The PDK used here is ASAP7 with modified .lib files: the timing, capacitance and power values were changed, while the .lef, .gds and wire RC files are unchanged. All results below are for the modified .lib, and differ from what the original PDK gives.

File: src/rtl/pc_fetch_unit_pkg.sv
// Shared definitions for the PIC16-compatible fetch unit.
//   - default widths and reset encodings
//   - PC source selector used by the next-PC priority mux
//   - target-address helpers for goto/call and PCL writes
package pc_fetch_unit_pkg;

    localparam int INSTR_W         = 14;
    localparam int PC_W_DEF        = 13;
    localparam int STACK_DEPTH_DEF = 8;
    localparam logic [INSTR_W-1:0] NOP_WORD_DEF = 14'h0000;

    // Winning source for the next program counter value
    typedef enum logic [2:0] {
        SRC_HOLD = 3'd0,
        SRC_CALL = 3'd1,
        SRC_JUMP = 3'd2,
        SRC_RET  = 3'd3,
        SRC_PCL  = 3'd4,
        SRC_INCR = 3'd5
    } pc_src_e;

    // goto/call target: PCLATH<4:3> selects the 2K page, opcode supplies the low 11 bits
    function automatic logic [12:0] goto_target(input logic [1:0]  page,
                                                input logic [10:0] offset);
        return {page, offset};
    endfunction

    // Computed jump through PCL: all of PCLATH forms the upper bits
    function automatic logic [12:0] pcl_target(input logic [4:0] pclath,
                                               input logic [7:0] pcl);
        return {pclath, pcl};
    endfunction

endpackage

File: src/rtl/pc_fetch_unit_hw_stack.sv
// hw_stack: circular register-file return stack.
//   clk, rst : clock and synchronous active-high reset (pointer and depth only)
//   push     : write din at [ptr], then ptr+1
//   pop      : ptr-1; dout is combinational from [ptr-1]
//   din/dout : return address in / out
//   ovf/unf  : single-cycle event, push at full / pop at empty
// The pointer simply wraps, so a push at full overwrites the oldest entry and
// a pop at empty returns whatever the wrapped slot holds, as on PIC16 parts.
module hw_stack #(
    parameter int DATA_W = 13,
    parameter int DEPTH  = 8
) (
    input  logic              clk,
    input  logic              rst,
    input  logic              push,
    input  logic              pop,
    input  logic [DATA_W-1:0] din,
    output logic [DATA_W-1:0] dout,
    output logic              ovf,
    output logic              unf
);

    localparam int PTR_W = $clog2(DEPTH);
    localparam logic [PTR_W-1:0] PTR_ONE    = PTR_W'(1'b1);
    localparam logic [PTR_W:0]   DEPTH_ONE  = (PTR_W+1)'(1'b1);
    localparam logic [PTR_W:0]   DEPTH_ZERO = (PTR_W+1)'(1'b0);
    localparam logic [PTR_W:0]   DEPTH_FULL = (PTR_W+1)'(DEPTH);

    logic [DATA_W-1:0] mem_r [DEPTH];
    logic [PTR_W-1:0]  ptr_r;
    logic [PTR_W:0]    depth_r;
    logic              full_s;
    logic              empty_s;

    assign full_s  = (depth_r == DEPTH_FULL);
    assign empty_s = (depth_r == DEPTH_ZERO);
    assign dout    = mem_r[ptr_r - PTR_ONE];
    assign ovf     = push & full_s;
    assign unf     = pop & empty_s;

    // Entry storage; contents are deliberately not reset
    always_ff @(posedge clk) begin
        if (push) begin
            mem_r[ptr_r] <= din;
        end
    end

    // Wrapping pointer and saturating live-entry count
    always_ff @(posedge clk) begin
        if (rst) begin
            ptr_r   <= {PTR_W{1'b0}};
            depth_r <= DEPTH_ZERO;
        end else if (push) begin
            ptr_r <= ptr_r + PTR_ONE;
            if (!full_s) begin
                depth_r <= depth_r + DEPTH_ONE;
            end
        end else if (pop) begin
            ptr_r <= ptr_r - PTR_ONE;
            if (!empty_s) begin
                depth_r <= depth_r - DEPTH_ONE;
            end
        end
    end

endmodule

File: src/rtl/pc_fetch_unit.sv
// pc_fetch_unit: program counter, instruction register and return stack.
//   clk, rst        : core clock, synchronous active-high reset
//   pmem_addr       : program memory address (= pc)
//   pmem_data       : async ROM word at pmem_addr
//   instr_current   : instruction register, to the decoder
//   instr_rd_en     : load pmem_data into instr_current
//   instr_flush     : load NOP_WORD into instr_current (wins over rd)
//   pc_incr_en      : pc <= pc + 1 (wraps)
//   pc_j_en         : goto, pc <= {pclath[4:3], instr_current[10:0]}
//   pc_call_en      : push pc, then jump as goto
//   pc_ret_en       : pc <= popped return address
//   pcl_wr_en       : pc <= {pclath, pcl_data}
//   pcl_data        : new PCL value
//   pclath          : PCLATH register contents
//   pc              : current program counter
//   stk_ovf/stk_unf : sticky stack overflow / underflow flags
module pc_fetch_unit
    import pc_fetch_unit_pkg::*;
#(
    parameter int                 PC_W        = PC_W_DEF,
    parameter int                 STACK_DEPTH = STACK_DEPTH_DEF,
    parameter logic [INSTR_W-1:0] NOP_WORD    = NOP_WORD_DEF
) (
    input  logic               clk,
    input  logic               rst,
    output logic [PC_W-1:0]    pmem_addr,
    input  logic [INSTR_W-1:0] pmem_data,
    output logic [INSTR_W-1:0] instr_current,
    input  logic               instr_rd_en,
    input  logic               instr_flush,
    input  logic               pc_incr_en,
    input  logic               pc_j_en,
    input  logic               pc_call_en,
    input  logic               pc_ret_en,
    input  logic               pcl_wr_en,
    input  logic [7:0]         pcl_data,
    input  logic [4:0]         pclath,
    output logic [PC_W-1:0]    pc,
    output logic               stk_ovf,
    output logic               stk_unf
);

    logic [PC_W-1:0]    pc_r;
    logic [INSTR_W-1:0] ir_r;
    logic               stk_ovf_r;
    logic               stk_unf_r;

    pc_src_e            pc_src_s;
    logic [PC_W-1:0]    pc_next_s;
    logic [PC_W-1:0]    goto_pc_s;
    logic [PC_W-1:0]    pcl_pc_s;
    logic [PC_W-1:0]    ret_pc_s;
    logic               push_s;
    logic               pop_s;
    logic               ovf_evt_s;
    logic               unf_evt_s;

    // Target is taken from the instruction register before any flush lands
    assign goto_pc_s = PC_W'(goto_target(pclath[4:3], ir_r[10:0]));
    assign pcl_pc_s  = PC_W'(pcl_target(pclath, pcl_data));

    // Only the winning source may touch the stack
    assign push_s = (pc_src_s == SRC_CALL);
    assign pop_s  = (pc_src_s == SRC_RET);

    hw_stack #(
        .DATA_W (PC_W),
        .DEPTH  (STACK_DEPTH)
    ) u_stack (
        .clk  (clk),
        .rst  (rst),
        .push (push_s),
        .pop  (pop_s),
        .din  (pc_r),
        .dout (ret_pc_s),
        .ovf  (ovf_evt_s),
        .unf  (unf_evt_s)
    );

    // Strobe priority: call > goto > return > PCL write > increment > hold
    always_comb begin
        pc_src_s = SRC_HOLD;
        if (pc_call_en) begin
            pc_src_s = SRC_CALL;
        end else if (pc_j_en) begin
            pc_src_s = SRC_JUMP;
        end else if (pc_ret_en) begin
            pc_src_s = SRC_RET;
        end else if (pcl_wr_en) begin
            pc_src_s = SRC_PCL;
        end else if (pc_incr_en) begin
            pc_src_s = SRC_INCR;
        end else begin
            pc_src_s = SRC_HOLD;
        end
    end

    // Next-PC mux driven by the selected source
    always_comb begin
        pc_next_s = pc_r;
        case (pc_src_s)
            SRC_CALL: pc_next_s = goto_pc_s;
            SRC_JUMP: pc_next_s = goto_pc_s;
            SRC_RET:  pc_next_s = ret_pc_s;
            SRC_PCL:  pc_next_s = pcl_pc_s;
            SRC_INCR: pc_next_s = pc_r + PC_W'(1'b1);
            SRC_HOLD: pc_next_s = pc_r;
            default:  pc_next_s = pc_r;
        endcase
    end

    // PC, instruction register and sticky stack flags
    always_ff @(posedge clk) begin
        if (rst) begin
            pc_r      <= {PC_W{1'b0}};
            ir_r      <= NOP_WORD;
            stk_ovf_r <= 1'b0;
            stk_unf_r <= 1'b0;
        end else begin
            pc_r <= pc_next_s;
            if (instr_flush) begin
                ir_r <= NOP_WORD;
            end else if (instr_rd_en) begin
                ir_r <= pmem_data;
            end
            stk_ovf_r <= stk_ovf_r | ovf_evt_s;
            stk_unf_r <= stk_unf_r | unf_evt_s;
        end
    end

    assign pc            = pc_r;
    assign pmem_addr     = pc_r;
    assign instr_current = ir_r;
    assign stk_ovf       = stk_ovf_r;
    assign stk_unf       = stk_unf_r;

endmodule

File: config.mk
export PLATFORM = asap7
export DESIGN_NAME = pc_fetch_unit
export DESIGN_NICKNAME = d
export VERILOG_FILES = /design/src/rtl/pc_fetch_unit_pkg.sv /design/src/rtl/pc_fetch_unit_hw_stack.sv /design/src/rtl/pc_fetch_unit.sv
export SDC_FILE = /design/constraint.sdc
export NUM_CORES = 1
export LEC_CHECK = 0
export BUFFER_PORTS_ARGS = -buffer_cell BUFx2_ASAP7_75t_R
export CAP_MARGIN = 10
export CORE_MARGIN = 0.5
export CORE_UTILIZATION = 30
export CORNER = WC
export CTS_BUF_LIST = BUFx2_ASAP7_75t_R BUFx4_ASAP7_75t_R BUFx8_ASAP7_75t_R
export CTS_CLUSTER_SIZE = 16
export DETAILED_ROUTE_END_ITERATION = 16
export PLACE_DENSITY = 0.51
export SLEW_MARGIN = 20
export SYNTH_ARGS = -nofsm -noshare
export SYNTH_HDL_FRONTEND = slang
export SYNTH_SLANG_ARGS = --single-unit
export WC_NLDM_LIB_FILES = /design/modified/asap7sc7p5t_AO_RVT_SS_nldm_211120.lib /design/modified/asap7sc7p5t_INVBUF_RVT_SS_nldm_220122.lib /design/modified/asap7sc7p5t_OA_RVT_SS_nldm_211120.lib /design/modified/asap7sc7p5t_SIMPLE_RVT_SS_nldm_211120.lib /design/modified/asap7sc7p5t_SEQ_RVT_SS_nldm_220123.lib
File: constraint.sdc
# times in ps, capacitances in fF
create_clock -name clk -period 670 [get_ports clk]
set_input_delay 100.5 -clock clk [delete_from_list [all_inputs] [get_ports clk]]
set_output_delay 100.5 -clock clk [all_outputs]
set_load 2 [all_outputs]
File: asap7_excerpts/config.mk
# Excerpt of asap7/config.mk
# The design's config.mk overrides what is set with ?=.
export DONT_USE_CELLS          = *x1p*_ASAP7* *xp*_ASAP7*
export DONT_USE_CELLS          += SDF* ICG*
export IO_PLACER_H             ?= M4
export IO_PLACER_V             ?= M5
export MIN_ROUTING_LAYER       ?= M2
export MIN_CLK_ROUTING_LAYER   ?= M4
export MAX_ROUTING_LAYER       ?= M7
File: asap7_excerpts/tech.lef
# Excerpt of asap7/lef/asap7_tech_1x_201209.lef
LAYER M2
  TYPE ROUTING ;
  DIRECTION HORIZONTAL ;
  WIDTH 0.018 ;
  PITCH 0.045 0.036 ;
END M2
LAYER M3
  TYPE ROUTING ;
  DIRECTION VERTICAL ;
  PITCH 0.036 ;
  WIDTH 0.018 ;
END M3
LAYER M4
  TYPE ROUTING ;
  DIRECTION HORIZONTAL ;
  PITCH 0.048 ;
  WIDTH 0.024 ;
END M4
LAYER M5
  TYPE ROUTING ;
  DIRECTION VERTICAL ;
  PITCH 0.048 ;
  WIDTH 0.024 ;
END M5
LAYER M6
  TYPE ROUTING ;
  DIRECTION HORIZONTAL ;
  PITCH 0.064 ;
  WIDTH 0.032 ;
END M6
LAYER M7
  TYPE ROUTING ;
  DIRECTION VERTICAL ;
  PITCH 0.064 ;
  WIDTH 0.032 ;
  TYPE ROUTING ;
  DIRECTION VERTICAL ;
END M7
# Excerpt of asap7/lef/asap7sc7p5t_28_R_1x_220121a.lef
SITE asap7sc7p5t
  CLASS CORE ;
  SIZE 0.054 BY 0.270 ;
END asap7sc7p5t
File: asap7_excerpts/setRC.tcl
# Excerpt of asap7/setRC.tcl
# Resistance in kohm and capacitance in fF, per um of wire. Final timing uses extracted values instead.
set_layer_rc -layer M2 -resistance 4.62311E-02 -capacitance 1.84542E-01
set_layer_rc -layer M3 -resistance 3.63251E-02 -capacitance 1.53955E-01
set_layer_rc -layer M4 -resistance 2.03083E-02 -capacitance 1.89434E-01
set_layer_rc -layer M5 -resistance 1.93005E-02 -capacitance 1.71593E-01
set_layer_rc -layer M6 -resistance 1.18619E-02 -capacitance 1.76146E-01
set_layer_rc -layer M7 -resistance 1.25311E-02 -capacitance 1.47030E-01
set_wire_rc -signal -resistance 3.23151E-02 -capacitance 1.73323E-01
set_wire_rc -clock -resistance 5.13971E-02 -capacitance 1.44549E-01
File: asap7_excerpts/modified/cells.lib
/* modified .lib (not the original values) */
/* An excerpt, not the whole library; the values are the modified ones that the flow read. Cells:
   for some kinds of gate, the type with the most instances after synthesis of the first run. It
   also covers part of the worst setup path after layout of the first run. Some of that path's arcs
   have their delay table, with only the index points near the path's slews and loads. Further
   tables are examples, with their first few index points only. All files have the units and
   conditions of the first. Everything else is left out. */
/* /design/modified/asap7sc7p5t_AO_RVT_SS_nldm_211120.lib (modified) */
library (asap7sc7p5t_AO_RVT_SS_nldm_211120) {
  delay_model : table_lookup;
  capacitive_load_unit (1,ff);
  leakage_power_unit : "1pW";
  time_unit : "1ps";
  voltage_unit : "1V";
  nom_voltage : 0.63;
  lu_table_template (delay_template_7x7_x1) {
    variable_1 : input_net_transition;
    variable_2 : total_output_net_capacitance;
  }
  cell (AO21x1_ASAP7_75t_R) {
    area : 0.08748;
    leakage_power () {
      value : 973.298;
    }
    pin (Y) {
      direction : output;
      function : "(A1 * A2) + (B)";
      timing () {
        related_pin : "A1";
        timing_sense : positive_unate;
        timing_type : combinational;
        cell_rise (delay_template_7x7_x1) {
          index_1 ("5, 10, 20");
          index_2 ("0.72, 1.44, 2.88");
          values ( \
            "26.7381, 32.4278, 42.9105", \
            "28.1064, 33.7995, 44.2806", \
            "30.7528, 36.4087, 46.8933" \
          );
        }
      }
    }
    pin (A1) {
      direction : input;
      capacitance : 0.571102;
      rise_capacitance : 0.571102;
      fall_capacitance : 0.562837;
    }
    pin (A2) {
      direction : input;
      capacitance : 0.58636;
      rise_capacitance : 0.586096;
      fall_capacitance : 0.58636;
    }
    pin (B) {
      direction : input;
      capacitance : 0.587347;
      rise_capacitance : 0.583129;
      fall_capacitance : 0.587347;
    }
  }
}
/* /design/modified/asap7sc7p5t_INVBUF_RVT_SS_nldm_220122.lib (modified) */
library (asap7sc7p5t_INVBUF_RVT_SS_nldm_211120) {
  lu_table_template (delay_template_7x7_x1) {
    variable_1 : input_net_transition;
    variable_2 : total_output_net_capacitance;
  }
  cell (BUFx2_ASAP7_75t_R) {
    area : 0.0729;
    leakage_power () {
      value : 1527.58;
    }
    pin (Y) {
      direction : output;
      function : "A";
      timing () {
        related_pin : "A";
        timing_sense : positive_unate;
        timing_type : combinational;
        cell_rise (delay_template_7x7_x1) {
          index_1 ("20, 40");
          index_2 ("1.44, 2.88");
          values ( \
            "40.062, 47.1283", \
            "49.1807, 56.2745" \
          );
        }
      }
    }
    pin (A) {
      direction : input;
      capacitance : 0.41533;
      rise_capacitance : 0.41533;
      fall_capacitance : 0.415227;
    }
  }
  cell (BUFx3_ASAP7_75t_R) {
    area : 0.08748;
    pin (Y) {
      direction : output;
      function : "A";
      timing () {
        related_pin : "A";
        timing_sense : positive_unate;
        timing_type : combinational;
        cell_rise (delay_template_7x7_x1) {
          index_1 ("80, 160");
          index_2 ("1.44, 2.88");
          values ( \
            "58.3575, 63.6275", \
            "76.419, 82.2178" \
          );
        }
      }
    }
    pin (A) {
      direction : input;
      capacitance : 0.48192;
      rise_capacitance : 0.481878;
      fall_capacitance : 0.48192;
    }
  }
  cell (INVx1_ASAP7_75t_R) {
    area : 0.04374;
    leakage_power () {
      value : 452.581;
    }
    pin (Y) {
      direction : output;
      function : "!A";
    }
    pin (A) {
      direction : input;
      capacitance : 0.497739;
      rise_capacitance : 0.497739;
      fall_capacitance : 0.497176;
    }
  }
  cell (INVx2_ASAP7_75t_R) {
    area : 0.05832;
    pin (Y) {
      direction : output;
      function : "!A";
      timing () {
        related_pin : "A";
        timing_sense : negative_unate;
        timing_type : combinational;
        cell_rise (delay_template_7x7_x1) {
          index_1 ("80, 160, 320");
          index_2 ("5.76, 11.52");
          values ( \
            "61.379, 87.4201", \
            "82.4433, 119.134", \
            "110.493, 161.09" \
          );
        }
      }
    }
    pin (A) {
      direction : input;
      capacitance : 0.95405;
      rise_capacitance : 0.95405;
      fall_capacitance : 0.952579;
    }
  }
}
/* /design/modified/asap7sc7p5t_OA_RVT_SS_nldm_211120.lib (modified) */
library (asap7sc7p5t_OA_RVT_SS_nldm_211120) {
  lu_table_template (delay_template_7x7_x1) {
    variable_1 : input_net_transition;
    variable_2 : total_output_net_capacitance;
  }
  power_lut_template (power_template_7x7_x1) {
    variable_1 : input_transition_time;
    variable_2 : total_output_net_capacitance;
  }
  cell (OA21x2_ASAP7_75t_R) {
    area : 0.10206;
    leakage_power () {
      value : 1197.93;
    }
    pin (Y) {
      direction : output;
      function : "(A1 * B) + (A2 * B)";
      timing () {
        related_pin : "A1";
        timing_sense : positive_unate;
        timing_type : combinational;
        cell_rise (delay_template_7x7_x1) {
          index_1 ("5, 10");
          index_2 ("1.44, 2.88");
          values ( \
            "33.821, 40.3194", \
            "35.5358, 42.0432" \
          );
        }
      }
      internal_power () {
        related_pin : "B";
        when : "(!A1 * A2)";
        rise_power (power_template_7x7_x1) {
          index_1 ("5, 10");
          index_2 ("1.44, 2.88");
          values ( \
            "0.0825924, 0.0862206", \
            "0.0814368, 0.0849372" \
          );
        }
      }
    }
    pin (A1) {
      direction : input;
      capacitance : 0.584826;
      rise_capacitance : 0.579497;
      fall_capacitance : 0.584826;
    }
    pin (A2) {
      direction : input;
      capacitance : 0.618933;
      rise_capacitance : 0.618933;
      fall_capacitance : 0.618045;
    }
    pin (B) {
      direction : input;
      capacitance : 0.606033;
      rise_capacitance : 0.606033;
      fall_capacitance : 0.599124;
    }
  }
}
/* /design/modified/asap7sc7p5t_SIMPLE_RVT_SS_nldm_211120.lib (modified) */
library (asap7sc7p5t_SIMPLE_RVT_SS_nldm_211120) {
  lu_table_template (delay_template_7x7_x1) {
    variable_1 : input_net_transition;
    variable_2 : total_output_net_capacitance;
  }
  power_lut_template (power_template_7x7_x1) {
    variable_1 : input_transition_time;
    variable_2 : total_output_net_capacitance;
  }
  cell (AND2x2_ASAP7_75t_R) {
    area : 0.08748;
    leakage_power () {
      value : 993.722;
    }
    pin (Y) {
      direction : output;
      function : "(A * B)";
      timing () {
        related_pin : "A";
        timing_sense : positive_unate;
        timing_type : combinational;
        cell_rise (delay_template_7x7_x1) {
          index_1 ("5, 10");
          index_2 ("1.44, 2.88, 5.76");
          values ( \
            "24.6485, 29.5908, 38.2957", \
            "25.8906, 30.8305, 39.5414" \
          );
        }
      }
    }
    pin (A) {
      direction : input;
      capacitance : 0.460921;
      rise_capacitance : 0.460921;
      fall_capacitance : 0.450269;
    }
    pin (B) {
      direction : input;
      capacitance : 0.5051;
      rise_capacitance : 0.504585;
      fall_capacitance : 0.5051;
    }
  }
  cell (FAx1_ASAP7_75t_R) {
    area : 0.20412;
    leakage_power () {
      value : 1724.44;
    }
    pin (CON) {
      direction : output;
      function : "(!A * !B) + (!A * !CI) + (!B * !CI)";
      timing () {
        related_pin : "A";
        timing_sense : negative_unate;
        timing_type : combinational;
        cell_rise (delay_template_7x7_x1) {
          index_1 ("5, 10");
          index_2 ("0.72, 1.44");
          values ( \
            "45.2776, 59.7624", \
            "47.9224, 62.4515" \
          );
        }
      }
    }
    pin (SN) {
      direction : output;
      function : "(A * B * !CI) + (A * !B * CI) + (!A * B * CI) + (!A * !B * !CI)";
    }
    pin (A) {
      direction : input;
      capacitance : 1.81593;
      rise_capacitance : 1.81593;
      fall_capacitance : 1.81237;
    }
    pin (B) {
      direction : input;
      capacitance : 1.98695;
      rise_capacitance : 1.98585;
      fall_capacitance : 1.98695;
    }
    pin (CI) {
      direction : input;
      capacitance : 1.50779;
      rise_capacitance : 1.50282;
      fall_capacitance : 1.50779;
    }
  }
  cell (NAND2x1_ASAP7_75t_R) {
    area : 0.08748;
    leakage_power () {
      value : 754.726;
    }
    pin (Y) {
      direction : output;
      function : "(!A) + (!B)";
      timing () {
        related_pin : "A";
        timing_sense : negative_unate;
        timing_type : combinational;
        cell_rise (delay_template_7x7_x1) {
          index_1 ("5, 10");
          index_2 ("0.72, 1.44, 2.88");
          values ( \
            "13.2847, 17.497, 25.7443", \
            "14.7439, 18.9924, 27.2739" \
          );
        }
      }
      internal_power () {
        related_pin : "B";
        rise_power (power_template_7x7_x1) {
          index_1 ("5, 10, 20");
          index_2 ("0.72, 1.44, 2.88");
          values ( \
            "0.0990938, 0.102193, 0.104448", \
            "0.095024, 0.098905, 0.101593", \
            "0.0918637, 0.0939571, 0.0978758" \
          );
        }
      }
    }
    pin (A) {
      direction : input;
      capacitance : 0.961895;
      rise_capacitance : 0.961895;
      fall_capacitance : 0.928117;
    }
    pin (B) {
      direction : input;
      capacitance : 0.961422;
      rise_capacitance : 0.961326;
      fall_capacitance : 0.961422;
    }
  }
  cell (NOR2x1_ASAP7_75t_R) {
    area : 0.08748;
    leakage_power () {
      value : 838.569;
    }
    pin (Y) {
      direction : output;
      function : "(!A * !B)";
      timing () {
        related_pin : "A";
        timing_sense : negative_unate;
        timing_type : combinational;
        cell_rise (delay_template_7x7_x1) {
          index_1 ("5, 10");
          index_2 ("0.72, 1.44");
          values ( \
            "23.5665, 31.4252", \
            "26.3248, 34.2418" \
          );
        }
      }
    }
    pin (A) {
      direction : input;
      capacitance : 0.883793;
      rise_capacitance : 0.858306;
      fall_capacitance : 0.883793;
    }
    pin (B) {
      direction : input;
      capacitance : 0.898315;
      rise_capacitance : 0.898315;
      fall_capacitance : 0.896695;
    }
  }
  cell (OR3x1_ASAP7_75t_R) {
    area : 0.08748;
    leakage_power () {
      value : 504.731;
    }
    pin (Y) {
      direction : output;
      function : "(A) + (B) + (C)";
      timing () {
        related_pin : "A";
        timing_sense : positive_unate;
        timing_type : combinational;
        cell_rise (delay_template_7x7_x1) {
          index_1 ("5, 10, 20");
          index_2 ("0.72, 1.44");
          values ( \
            "20.7909, 26.0579", \
            "22.6757, 27.9687", \
            "26.4345, 31.6994" \
          );
        }
      }
    }
    pin (A) {
      direction : input;
      capacitance : 0.642539;
      rise_capacitance : 0.642539;
      fall_capacitance : 0.641674;
    }
    pin (B) {
      direction : input;
      capacitance : 0.597757;
      rise_capacitance : 0.590042;
      fall_capacitance : 0.597757;
    }
    pin (C) {
      direction : input;
      capacitance : 0.598366;
      rise_capacitance : 0.587913;
      fall_capacitance : 0.598366;
    }
  }
  cell (XNOR2x2_ASAP7_75t_R) {
    area : 0.16038;
    leakage_power () {
      value : 1869.58;
    }
    pin (Y) {
      direction : output;
      function : "(A * B) + (!A * !B)";
      timing () {
        related_pin : "A";
        timing_sense : positive_unate;
        timing_type : combinational;
        when : "B";
        cell_rise (delay_template_7x7_x1) {
          index_1 ("5, 10, 20");
          index_2 ("1.44, 2.88");
          values ( \
            "52.5282, 62.2223", \
            "54.7082, 64.4057", \
            "59.0047, 68.6845" \
          );
        }
      }
    }
    pin (A) {
      direction : input;
      capacitance : 1.07361;
      rise_capacitance : 1.07264;
      fall_capacitance : 1.07361;
    }
    pin (B) {
      direction : input;
      capacitance : 1.02196;
      rise_capacitance : 1.02196;
      fall_capacitance : 0.920641;
    }
  }
}
/* /design/modified/asap7sc7p5t_SEQ_RVT_SS_nldm_220123.lib (modified) */
library (asap7sc7p5t_SEQ_RVT_SS_nldm_220123) {
  lu_table_template (delay_template_7x7) {
    variable_1 : input_net_transition;
    variable_2 : total_output_net_capacitance;
  }
  power_lut_template (passive_power_template_7x1) {
    variable_1 : input_transition_time;
  }
  cell (DFFHQNx1_ASAP7_75t_R) {
    area : 0.2916;
    leakage_power () {
      value : 2424.14;
    }
    pin (QN) {
      direction : output;
      function : "IQN";
      timing () {
        related_pin : "CLK";
        timing_sense : non_unate;
        timing_type : rising_edge;
        cell_fall (delay_template_7x7) {
          index_1 ("20, 40");
          index_2 ("2.88, 5.76");
          values ( \
            "146.513, 175.664", \
            "156.964, 186.12" \
          );
        }
      }
    }
    pin (CLK) {
      direction : input;
      capacitance : 0.393041;
      rise_capacitance : 0.392979;
      fall_capacitance : 0.393041;
      internal_power () {
        when : "(!D * !QN)";
        fall_power (passive_power_template_7x1) {
          index_1 ("5, 10");
          values ( \
            "0.293346, 0.291979" \
          );
        }
      }
    }
    pin (D) {
      direction : input;
      capacitance : 0.461759;
      rise_capacitance : 0.461759;
      fall_capacitance : 0.456418;
    }
    ff (IQN,IQNN) {
      clocked_on : "CLK";
      next_state : "!D";
    }
  }
}
Results with the modified .lib:
Yosys cells after proc, flatten, opt, wreduce, memory -nomap -nowiden
Memories as Yosys holds them, arrays and structs flattened.
Index checks and enable logic that the tools add are counted.

storage, ports and cells
  flip-flop bits (word level) = 36
  latch bits = 0
  bits in writable memories = 104
  bits in read-only memories = 0
  input port bits = 36
  output and inout port bits = 42
  logic and storage cells = 44
  memories = 1

memory list
  name           words  bits a word  rd ports  clocked after memory_dff  wr ports  line                          text
  u_stack.mem_r  8      13           1         0                         1         pc_fetch_unit_hw_stack.sv:29  logic [DATA_W-1:0] mem_r [DEPTH];

cells by class
  $add $sub $neg = 5
  multipliers = 0
  divide/modulo/power cells = 0
  magnitude comparators = 0
  equal/unequal tests = 8
  shift-type cells = 0
  multiplexer cells = 14
  bitwise logic cells = 4
  reduce and logical (&&, ||, !) cells = 6

operator list
  kind                                              number
  case mux 13 bit (4 select lines)                  1
  2-to-1 mux 3 bit                                  7
  2-to-1 mux 4 bit                                  4
  adder 13 x 1 -> 13 bit, second input constant     1
  == test 3 x 2 -> 1 bit, second input constant     2
  == test 3 bit, second input constant              2
  adder 4 x 1 -> 4 bit, second input constant       1
  == test 4 bit, second input constant              1
  zero test 4 bit                                   1
  nonzero test 4 bit                                1
  OR reduction 2 bit                                2
  subtractor 4 x 1 -> 4 bit, second input constant  1
  adder 3 x 1 -> 3 bit, second input constant       1
  == test 3 x 1 -> 1 bit, second input constant     1
  AND reduction 3 bit                               1
  subtractor 3 x 1 -> 3 bit, second input constant  1
  bitwise AND 1 bit                                 2
  2-to-1 mux 1 bit                                  2
  != test 2 x 1 -> 1 bit, second input constant     1
  != test 2 bit, second input constant              1
  OR 1 bit                                          2
  nonzero test 2 bit                                1

Longest topological paths before layout
Gate-level depths: netlist of the first run.

  depth after elaboration = 8
  depth in mapped cells = 9

By module
Synthesis of the first run repeated with hierarchy kept, for this count alone.

unflattened totals
  cell total of the unflattened synthesis = 860
  area, all modules = 106.959 µm²

modules (own cells, without submodules)
  module         instances  cells an instance  area each (µm²)  seq. area each (µm²)
  hw_stack       1          619                79.957           32.368
  pc_fetch_unit  1          241                27.002           8.456

Worst setup path before layout of the first run
OpenSTA, ideal clock, no wires.

  kind = flip-flop to flip-flop
  start point = register u_stack.depth_r[0]
  end point = register u_stack.depth_r[3]
  setup time = 42.9 ps
  arrival time = 532.0 ps
  required time = 627.1 ps
  setup slack = 95.1 ps
  cell stages (with the launch flop) = 7
  buffers on the path = 0
  period minus slack after synthesis = 574.9 ps
  cells stage by stage = DFFHQNx1 -> INVx1 -> FAx1 -> FAx1 -> XNOR2x2 -> AOI211x1 -> OR2x2

between the ends
  cells in the longest elaborated chain, start to end = 4
  elaborated cells on any way between the ends = 11
  those cells by class = add/sub (2); eq/ne (3); mux (4); reduce/logical (2)

ends and longest elaborated chain
  what                       line                          text
  start, declared            pc_fetch_unit_hw_stack.sv:31  logic [PTR_W:0] depth_r;
  start signal, assigned     pc_fetch_unit_hw_stack.sv:56  depth_r <= depth_r + DEPTH_ONE;
  start signal, assigned     pc_fetch_unit_hw_stack.sv:61  depth_r <= depth_r - DEPTH_ONE;
  subtractor 4 x 1 -> 4 bit  pc_fetch_unit_hw_stack.sv:61
  2-to-1 mux 4 bit           pc_fetch_unit_hw_stack.sv:60  if (!empty_s) begin
  2-to-1 mux 4 bit           pc_fetch_unit_hw_stack.sv:58  end else if (pop) begin
  2-to-1 mux 4 bit           pc_fetch_unit_hw_stack.sv:53  end else if (push) begin

Several ways; a longest one is shown, not always the timed one. The select of a mux whose other input is x is not followed.
A chain may end at the register's enable or synchronous reset.

Worst setup path in the final report of the first run
  start point = register pc_r[0], in the netlist pc[0]
  end point = output pmem_addr[0]

RTL lines
  what                    line                  text
  start, declared         pc_fetch_unit.sv:43   logic [PC_W-1:0] pc_r;
  start signal, assigned  pc_fetch_unit.sv:115  pc_r <= {PC_W{1'b0}};
  start signal, assigned  pc_fetch_unit.sv:120  pc_r <= pc_next_s;
  end, declared           pc_fetch_unit.sv:26   output logic [PC_W-1:0] pmem_addr,

No word-level cell between the ends.

Cells and area after synthesis of the first run, for the excerpt's cell types
instances and area
  cell type                      number  total area (µm²)
  DFFHQNx1                       140     40.824
  NAND2x1                        128     11.197
  OA21x2                         109     11.125
  INVx1                          57      2.493
  BUFx2                          45      3.280
  AND2x2                         34      2.974
  AO21x1                         32      2.799
  OR3x1                          27      2.362
  BUFx3                          22      1.925
  XNOR2x2                        12      1.925
  NOR2x1                         9       0.787
  INVx2                          4       0.233
  FAx1                           2       0.408
  types not in the excerpt (27)  137     18.458
  all cells                      758     100.792

Worst setup path after layout of the first run, arc by arc
Extracted parasitics: loads include the wires, and delays are computed at the effective capacitance, not at the whole load.

launch
  kind = flip-flop to output port
  clock arrival at the launching flip-flop = 154.2 ps

arcs
  cell type  timing arc  edge in and out  input wire delay (ps)  input transition (ps)  fanout  output load (fF)  arc delay (ps)
  DFFHQNx1   CLK -> QN   rise -> fall     0.0                    34.4                   5       4.10              166.2
  INVx2      A -> Y      fall -> rise     0.4                    104.8                  10      8.98              82.7
  BUFx3      A -> Y      rise -> rise     3.9                    115.1                  3       1.86              67.9
  BUFx2      A -> Y      rise -> rise     0.1                    26.1                   1       2.12              46.1

at the end point
  arrival time = 521.7 ps
  required time = 569.5 ps
  setup slack = 47.8 ps

Results with the modified .lib:
==> run metrics, run 1 <==
status=complete, no violations; top area cells in the synthesized netlist=DFFHQNx1 41%, NAND2x1 11%, OA21x2 11%, BUFx2 3.3%, AND2x2 3.0%; die area=374 um2; synthesis-to-layout area growth=12.2%; Register-to-Register Setup Slack=roughly 73 ps; Critical Path, Cell by Cell=INVx2 -> BUFx3 -> BUFx2; die height=approximately 19 um; Syn Inst Count=758; GRT Util Overall=around 7.9%; GR Overflow Total=0; sw power=0.000216 W; synth cell count leaders=140 x DFFHQNx1, 128 x NAND2x1, 109 x OA21x2; global routing's busiest layer=M2; Worst Tran Pin Value=about 220 ps; CTS Buf Count=17; sw frac=a little under two fifths; maximum clock rate=1610 MHz; Post-DP HPWL=roughly 1700 um; Max-Cap Viols=0; Post-CTS Setup Repair Bufs=0; Sequential Power Share=42.8%; synthesized cell area=approximately 100 um2; Final Setup Violations=0; die span in x=around 19 um; Worst Slack Setup Final=47.8 ps; PwrDens=between 5000 and 6000 nW/um2; TritonCTS Sinks=140; yosys warns=1; n_diodes=0; Clk pin slew, worst setup/hold paths=about 35 ps; max-slew violations=0; period utilization=between 90 and 100%; CP required=about 570 ps; GR Layer Usage M4=around 2.2%; FF+latch count, synth=between 100 and 150; H-Tree Level Count=4; Vias=6,939; Initial Utilization=between 30 and 40%; IO Pins=slightly below 80; std cell rows=67; Unique masters post-synth=40; Initial DRC Count=between 100 and 150; CP max stage delay=between 150 and 200 ps; CP Capture Type=output port; Skew-Pair Late Insertion Delay=about 160 ps; pre-CTS worst setup slack=around 76 ps; First-pass DRT Iterations=4; most common cell in the netlist=DFFHQNx1; final non-filler cell total=between 900 and 1,000; Seq/Total Area, Yosys=40.5%; routed length per instance=2.45 um; asr flop ratio synth=0%; Routed Wire Length=approximately 2400 um; Slowest-stage cell, CP=DFFHQNx1; Slew HR=between 30% and 40%; worst-path fanout max=10; CTS tree=built; Logic pwr share=between 30% and 40%; GR Util M2=21.1%; Total Power=slightly below 0.0006 W; Clock Tree Root=BUFx4; routed vias/inst=around 7.2; gpl congestion=~0.53; worst clock skew=about 10 ps; Layout Nets=around 860; M3 GRT Util=roughly 14%; post-route ant nets=0; LEAKAGE=just under 900 nW; Hold WC Path Type=in -> reg; Critical Path AT=about 520 ps; post-synth top area cell=DFFHQNx1; Synth Net Count=between 700 and 800; Fin. Hold Viols=0; Int Pwr=~0.00037 W; CP Buf/Inv Count=3; first-pass GRT wire length=~3500 um; clock power share=between 20% and 30%; minimum clock period=approximately 620 ps; family with the most delay on the worst path=buffers and inverters; post-route DRC violation count=0; share of the synthesized area in the top cell type=40.5%; core area=around 330 um2; layout cell share with drive strength beyond 1=44.5%; largest net degree at the start of global routing=30; number of global-route vias before repair=a little over 6,000; # fillers=between 1,500 and 2,000; setup TNS=0 ps; I/O Buffers=77; peak supply drop=about 1500 uV; Placed Cells=930; RSZ-0062 raised after global routing=no; syn_area_per_cell=around 0.13 um2; ys flop type=DFFHQNx1; type of origin of the critical path=flop; crit path kind=reg -> out; Clock Path Buffers=2
[cell usage in the layout, fill, tap and decap left out, drive strengths merged, types with 4 or more instances in the layout]
cell and count:
OR3 27, AOI21 7, DFFHQN 140, AOI221 10, AND3 14, BUF 133
OR2 7, AND4 7, AOI211 4, OA22 7, AO221 11, AO21 32
NOR2 9, INV 73, OA21 109, XNOR2 15, NAND2 129, OR4 7
OA211 25, OA222 13, AND2 34
[worst reg2reg max path, delay by kind of cell, from the launching register on]
family          cells  stage delay (ps)
compound gates      1               38
buf+inv             3              228
flops               1              173
simple gates        2              125
[power by group through the flow]
| stage | clock, W | sequential, W | combinational (W) |
|---|---|---|---|
| 5_1_grt | 0.000152 | 0.000255 | 0.000203 |
| 3_5_place_dp | 0 | 0.000256 | 0.000190 |
| 4_1_cts | 0.000145 | 0.000251 | 0.000192 |
| 2_1_floorplan | 0 | 0.000249 | 0.000166 |
| 6_report | 0.000144 | 0.000251 | 0.000191 |
| 3_3_place_gp | 0 | 0.000257 | 0.000190 |
[metrics by stage]
stage | hold slack, ps | instance area (um2) | utilization, %
floorplan | 126 | 101 | -
global placement | 130 | 108 | 32.7
detailed placement | 129 | 108 | 32.7
CTS | 16.3 | 113 | 34.2
global route | 1.52 | 113 | 34.2
finish | 15.4 | 113 | 34.2
[cell type report]
cell class,count,area [um2],area share [%]
multi-input combinational,483,51.1,45.2
tap,134,3.91,3.46
clock inverter,14,1.78,1.57
inverter,61,2.77,2.45
timing repair buffer,115,9.56,8.46
sequential,140,40.9,36.1
clock buffer,18,3.08,2.72
[state kept, by name, indices dropped and copies added, names as in the netlist]
signal and count:
pc 13, u_stack.ptr_r 3, u_stack.depth_r 4, stk_ovf 1
u_stack.mem_r 104, stk_unf 1, instr_current 14
[what timing repair did]
action	in CTS	in global routing
setup endpoints to repair	1	2
resized for setup	1	1
hold endpoints to repair	1	0
hold buffers	1	0
cloned	0	0
[worst paths after layout]
check | cells past startpoint | startpoint | end
max reg2reg | 6 | u_stack.ptr_r[0] | u_stack.mem_r[5][4]
min | 2 | instr_rd_en | instr_current[4]
min reg2reg | 2 | u_stack.mem_r[4][11] | u_stack.mem_r[4][11]
max | 3 | pc[0] | pmem_addr[0]
[per-layer routing]
layer	wire length, um	vias to the layer above
M7	0	-
M6	0	0
M5	25	0
M4	176	31
M3	1020	285
M2	1140	3925
M1	-	2698
[cell families after synthesis]
logic type / after synthesis / synth area share, %
XOR/XNOR: 15 / 2.43
flip-flops: 140 / 40.5
AND/OR/NAND/NOR: 237 / 21.0
adder cells (fa/ha/maj): 2 / 0.405
AO/OA/AOI/OAI: 229 / 26.9
buffers and inverters: 135 / 8.77
Note: power is estimated with default switching activity, not from simulation.
==> run 2: changes to the inputs <==
--- a/config.mk
+++ b/config.mk
@@ -11,11 +11,13 @@
 export CORE_UTILIZATION = 30
 export CORNER = WC
 export CTS_BUF_LIST = BUFx2_ASAP7_75t_R BUFx4_ASAP7_75t_R BUFx8_ASAP7_75t_R
-export CTS_CLUSTER_SIZE = 16
+export CTS_CLUSTER_SIZE = 25
 export DETAILED_ROUTE_END_ITERATION = 16
 export PLACE_DENSITY = 0.51
 export SLEW_MARGIN = 20
 export SYNTH_ARGS = -nofsm -noshare
 export SYNTH_HDL_FRONTEND = slang
+export SYNTH_HIERARCHICAL = 1
+export SYNTH_MINIMUM_KEEP_SIZE = 0
 export SYNTH_SLANG_ARGS = --single-unit
 export WC_NLDM_LIB_FILES = /design/modified/asap7sc7p5t_AO_RVT_SS_nldm_211120.lib /design/modified/asap7sc7p5t_INVBUF_RVT_SS_nldm_220122.lib /design/modified/asap7sc7p5t_OA_RVT_SS_nldm_211120.lib /design/modified/asap7sc7p5t_SIMPLE_RVT_SS_nldm_211120.lib /design/modified/asap7sc7p5t_SEQ_RVT_SS_nldm_220123.lib
Results with the modified .lib:
==> run metrics, run 2 <==
CTS Buf Count=17; die span in x=about 20 um; Critical Path AT=approximately 800 ps; Layout Nets=about 940; DRT M2 WL=1110 um; die area=about 400 um2; Post-DP HPWL=approximately 1700 um; number of flip-flops in the largest register=about 100; Syn Inst Count=between 800 and 900; complex-gate fraction of the synthesized area=25.3%; period utilization=a little over nine tenths; crit path kind=reg -> reg; largest family of logic cells by synthesized area=compound AO/OA/AOI/OAI gates; GR Overflow Total=0; Clk pin slew, worst setup/hold paths=about 35 ps; maximum clock rate=approximately 1500 MHz; synthesized cell area=~110 um2; FF+latch count, synth=140; CP max stage delay=approximately 160 ps; peak supply drop=approximately 1200 uV; std cell rows=69; Fin. Hold Viols=0; routed vias/inst=a little under 7; number of global-route vias before repair=6,347; most common cell in the netlist=DFFHQNx1; type of origin of the critical path=flop; Max-Cap Viols=0; simple-gate share of the synthesized area=22.8%; Unique masters post-synth=38; Vias=around 7,200; First-pass DRT Iterations=4; I/O Buffers=77; worst-path fanout max=8; die height=between 15 and 20 um; core area=between 300 and 400 um2; Synth Net Count=roughly 900; max-slew violations=0; CP required=816 ps; post-layout util=approximately 33%; most frequent CP cell=OA21x2; syn_area_per_cell=about 0.12 um2; layout cell share with drive strength beyond 1=a little under two fifths; Reg2Reg Launch Point=u_stack/ptr_r[2]; CTS tree=built; synth cell count leaders=140 x DFFHQNx1, 126 x NAND2x1, 92 x OA21x2; Slew HR=30.3%; share of the synthesized area in the top cell type=38.2%; Clock Tree Root=BUFx4; setup TNS=0 ps; final instance area=around 120 um2; minimum clock period=658 ps; area share of fa/ha/maj cells after synthesis=0.191%; Initial DRC Count=172; hold_sp=pclath[0]; XOR/XNOR Fraction of Synth Area=1.10%; ys flop type=DFFHQNx1; status=complete, no violations; Seq/Total Area, Yosys=between 30% and 40%; synthesis-to-layout area growth=9.07%; Final Setup Violations=0; placed instance area=roughly 110 um2; top area cells in the synthesized netlist=DFFHQNx1 38%, NAND2x1 10%, OA21x2 8.8%, OA211x2 6.5%, AO21x1 5.2%; first-pass GRT wire length=about 3600 um; PwrDens=roughly 4800 nW/um2; critical path launch point=u_stack/ptr_r[2]; largest net degree at the start of global routing=just over 40; asr flop ratio synth=0%; post-route DRC violation count=0; Routed Wire Length=about 2400 um; routed length per instance=approximately 2.2 um; Total Power=0.000557 W; IO Pins=78; post-route ant nets=0; post-synth top area cell=DFFHQNx1; gpl congestion=around 0.56; M4 WL=around 140 um; H-Tree Level Count=4; commonest non-fill, non-tap cell in the layout=DFFHQNx1; Hold WC Path Type=in -> reg; Initial Utilization=just over 30%; LEAKAGE=about 940 nW; commonest cells after routing, fill and taps aside=138 x DFFHQNx1, 126 x NAND2x1, 92 x OA21x2, 87 x INVx1, 79 x BUFx2; Critical Path, Cell by Cell=BUFx6f -> INVx4 -> XNOR2x2 -> BUFx3 -> OA21x2 -> AND3x1 -> AO221x1 -> OA21x2 -> OA21x2; M3 WL=between 1000 and 1500 um; RSZ-0062 raised after global routing=yes; Skew-Pair Late Insertion Delay=154 ps; # fillers=roughly 1,700; Most flops, register=u_stack/mem_r; worst clock skew=approximately 11 ps; n_diodes=0; Clock Path Buffers=2; Final Hold Slack=13.3 ps; CP Capture Type=flop; GRT Util Overall=7.41%; yosys warns=33; Worst Tran Pin Value=roughly 220 ps; Slowest-stage cell, CP=DFFHQNx1; TritonCTS Sinks=140
-- run 2: cell count changes after synthesis, sizes merged, moves of 7 or more --
cell,delta
AND2,-28
AND3,+9
AO21,+32
AOI221,-8
BUF,+21
INV,+32
NOR2,+40
OA21,-17
OA211,+35
OA22,-7
OA222,-13
OAI21,+14
OR2,+14
XNOR2,-8
-- run 2: metal layers --
metal / up-vias / part of all wire [%] / track usage [%]
M7: - / 0 / 0
M6: 2 / 0.13 / 0.115
M5: 2 / 2.5 / 2.00
M4: 69 / 5.9 / 1.85
M3: 266 / 44 / 13.2
M2: 3974 / 47 / 19.3
M1: 2912 / - / -
-- run 2: repair_timing --
item,4_1_cts,5_1_grt
endpoints found under the hold margin,1,0
pin swaps,0,4
setup buffers,0,6
gates resized for setup,4,4
hold buffers,1,0
setup endpoints to repair,2,11
-- run 2: path summary, 6_finish.rpt --
check / end / slack (ps) / cells past startpoint
min reg2reg: u_stack/mem_r[5][12] / 132 / 2
min: pc[8] / 13 / 4
max: pc[1] / 12 / 9
max reg2reg: pc[1] / 12 / 9
-- run 2: report_power, final --
group          internal, W  total, W  switching [W]
clock            0.0000628  0.000134      0.0000715
sequential        0.000193  0.000237      0.0000437
combinational    0.0000902  0.000186      0.0000954
-- run 2: through the flow --
stage | setup WS [ps] | instances
after floorplan | 36.6 | 860
after global placement | 0.924 | 1012
after detailed placement | 1.42 | 1012
after CTS | 5.15 | 1045
after global routing | -7.71 | 1053
final | 12.0 | 1053
-- run 2: kinds of logic (layout without fill, tap and decap cells) --
kind of cell,after synthesis,after routing
and+or+nand+nor,271,271
buffers and inverters,188,243
adders and majority gates,1,1
AOI/OAI and AO/OA,253,253
xor gates and xnor gates,7,7
DFF,140,140
-- run 2: cell type report --
class	instances	area (um2)	share of cell area, %
clock buffer	18	2.97	2.55
clock inverter	14	1.57	1.35
inverter	93	4.20	3.60
multi-input combinational	532	52.8	45.2
sequential	140	40.9	35.0
tap	138	4.02	3.45
timing repair buffer	118	10.3	8.80
-- run 2: worst max-delay path: cells and delay by family (launching register included) --
| kind | cells | cell delay, ps |
|---|---|---|
| buf+inv | 3 | 161 |
| xor+xnor | 1 | 122 |
| simple gates | 1 | 23 |
| compound gates | 4 | 177 |
| flops | 1 | 164 |
==> run 3: changes to the inputs <==
--- a/config.mk
+++ b/config.mk
@@ -8,12 +8,12 @@
 export BUFFER_PORTS_ARGS = -buffer_cell BUFx2_ASAP7_75t_R
 export CAP_MARGIN = 10
 export CORE_MARGIN = 0.5
-export CORE_UTILIZATION = 30
+export CORE_UTILIZATION = 60
 export CORNER = WC
 export CTS_BUF_LIST = BUFx2_ASAP7_75t_R BUFx4_ASAP7_75t_R BUFx8_ASAP7_75t_R
 export CTS_CLUSTER_SIZE = 25
 export DETAILED_ROUTE_END_ITERATION = 16
-export PLACE_DENSITY = 0.51
+export PLACE_DENSITY = 0.85
 export SLEW_MARGIN = 20
 export SYNTH_ARGS = -nofsm -noshare
 export SYNTH_HDL_FRONTEND = slang
Results with the modified .lib:
==> run metrics, run 3 (synthesis results as in run 2) <==
status=complete, no violations; post-route DRC violation count=0; period utilization=between 90% and 100%; GR Overflow Total=0; CTS Buf Count=17; final instance area=between 100 and 150 um2; worst-path fanout max=34; gpl congestion=around 0.6; DRT M2 WL=about 780 um; type of origin of the critical path=flop; routed length per instance=2.04 um; placed instance area=110 um2; first-pass GRT wire length=around 3200 um; std cell rows=49; CP max stage delay=184 ps; commonest non-fill, non-tap cell in the layout=DFFHQNx1; PwrDens=4860 nW/um2; Clock Path Buffers=2; die span in x=between 10 and 15 um; IO Pins=slightly below 80; Clock Tree Root=BUFx4; die area=206 um2; Critical Path, Cell by Cell=BUFx6f -> OA211x2 -> OR3x1 -> OA21x2 -> AND3x1 -> AO221x1 -> OR3x1 -> OA211x2; First-pass DRT Iterations=4; r2r endpoint=pc[6]; number of global-route vias before repair=about 6,600; Clk pin slew, worst setup/hold paths=around 34 ps; Initial DRC Count=around 280; peak supply drop=between 1500 and 2000 uV; synthesis-to-layout area growth=7.18%; Skew-Pair Late Insertion Delay=151 ps; I/O Buffers=77; Hold WC Path Type=in -> reg; Max-Cap Viols=0; core area=between 150 and 200 um2; M3 WL=~1000 um; Total Power=0.000557 W; post-route ant nets=0; commonest cells after routing, fill and taps aside=138 x DFFHQNx1, 126 x NAND2x1, 92 x OA21x2, 87 x INVx1, 81 x BUFx2; Layout Nets=a little over 900; WHS Endpoint=pc[8]; minimum clock period=approximately 660 ps; die height=14.4 um; largest net degree at the start of global routing=41; Multi-input gate area=about 53 um2; Hold Path Stages=4; Slew HR=~23%; routed vias/inst=7.36; CP Capture Type=flop; max-slew violations=0; Final Setup Violations=0; layout cell share with drive strength beyond 1=approximately 37%; Vias=7,406; GRT Util Overall=roughly 12%; Reg area=40.9 um2; Post-DP HPWL=approximately 1400 um; CP required=a little over 800 ps; Worst Tran Pin Value=around 250 ps; LEAKAGE=roughly 930 nW; crit path kind=reg -> reg; Initial Utilization=60.9%; Reg2Reg Launch Point=u_stack/ptr_r[0]; number of flip-flops in the largest register=approximately 100; Register-to-Register Setup Slack=a little under 7 ps; TritonCTS Sinks=140; Fin. Hold Viols=0; Routed Wire Length=just over 2000 um; CTS tree=built; Worst Reg-to-Reg Cells=8; # fillers=873; n_diodes=0; hold_sp=pclath[0]; Critical Path AT=between 800 and 900 ps; worst clock skew=between 9 and 10 ps; H-Tree Level Count=4; M4 WL=between 200 and 250 um; maximum clock rate=1510 MHz; Most flops, register=u_stack/mem_r; Slowest-stage cell, CP=DFFHQNx2; setup TNS=0 ps
[run 3: cell count changes in the layout (fill, tap and decap cells not counted), sizes merged]
cell,before,now
CKINVDC,2,0
BUF,136,133
INV,105,103
[run 3: cell type report]
type	instances	share of cell area, %
Clock buffer	22	3.03
Clock inverter	10	0.699
Inverter	93	3.66
Multi-Input combinational cell	532	46.0
Sequential cell	140	35.6
Tap cell	98	2.49
Timing Repair Buffer	111	8.46
[run 3: worst max-delay path, delay by kind of cell, from the launching register on]
kind            cells  cell delay, ps
compound gates      4             238
flops               1             183
simple gates        3             128
buf+inv             1              89
[run 3: power by group]
part / internal [W] / leakage, nW / switching, W / total, W
registers: 0.000193 / 320 / 0.0000455 / 0.000239
logic: 0.0000889 / 550 / 0.0000943 / 0.000184
clock network: 0.0000696 / 59.7 / 0.0000649 / 0.000135
total: 0.000351 / 930 / 0.000205 / 0.000557
[run 3: how the worst max path moves through the flow]
stage	startpoint	endpoint	slack, ps	cells after the start
6_report	u_stack/ptr_r[0]	pc[6]	7	8
3_5_place_dp	u_stack/ptr_r[1]	pc[9]	12	10
3_3_place_gp	u_stack/ptr_r[1]	pc[9]	19	9
4_1_cts	u_stack/ptr_r[1]	pc[11]	5	9
5_1_grt	u_stack/ptr_r[0]	pc[6]	-2	8
2_1_floorplan	u_stack/ptr_r[0]	pc[2]	37	11
[run 3: routing by layer]
metal,vias up,GRT usage (%),share of wire (%)
M6,0,0,0
M4,67,3.07,9.8
M3,464,24.3,50
M5,0,3.21,2.6
M2,3975,29.1,38
M7,-,0,0
M1,2900,-,-
[run 3: stage by stage]
step,setup slack (ps),utilization [%],cells,hold WS (ps)
after global placement,18.9,62.4,968,131
final,6.82,65.2,1006,17.0
after CTS,4.84,64.8,1001,11.9
after global routing,-2.46,65.2,1006,6.22
after detailed placement,12.2,62.4,968,131
after floorplan,36.6,-,860,95.4
[run 3: what timing repair did]
| item | 4_1_cts | 5_1_grt |
|---|---|---|
| setup buffers | 0 | 4 |
| setup endpoints to repair | 0 | 15 |
| hold endpoints to repair | 1 | 0 |
| hold buffers | 1 | 0 |
| gates resized for setup | 0 | 5 |
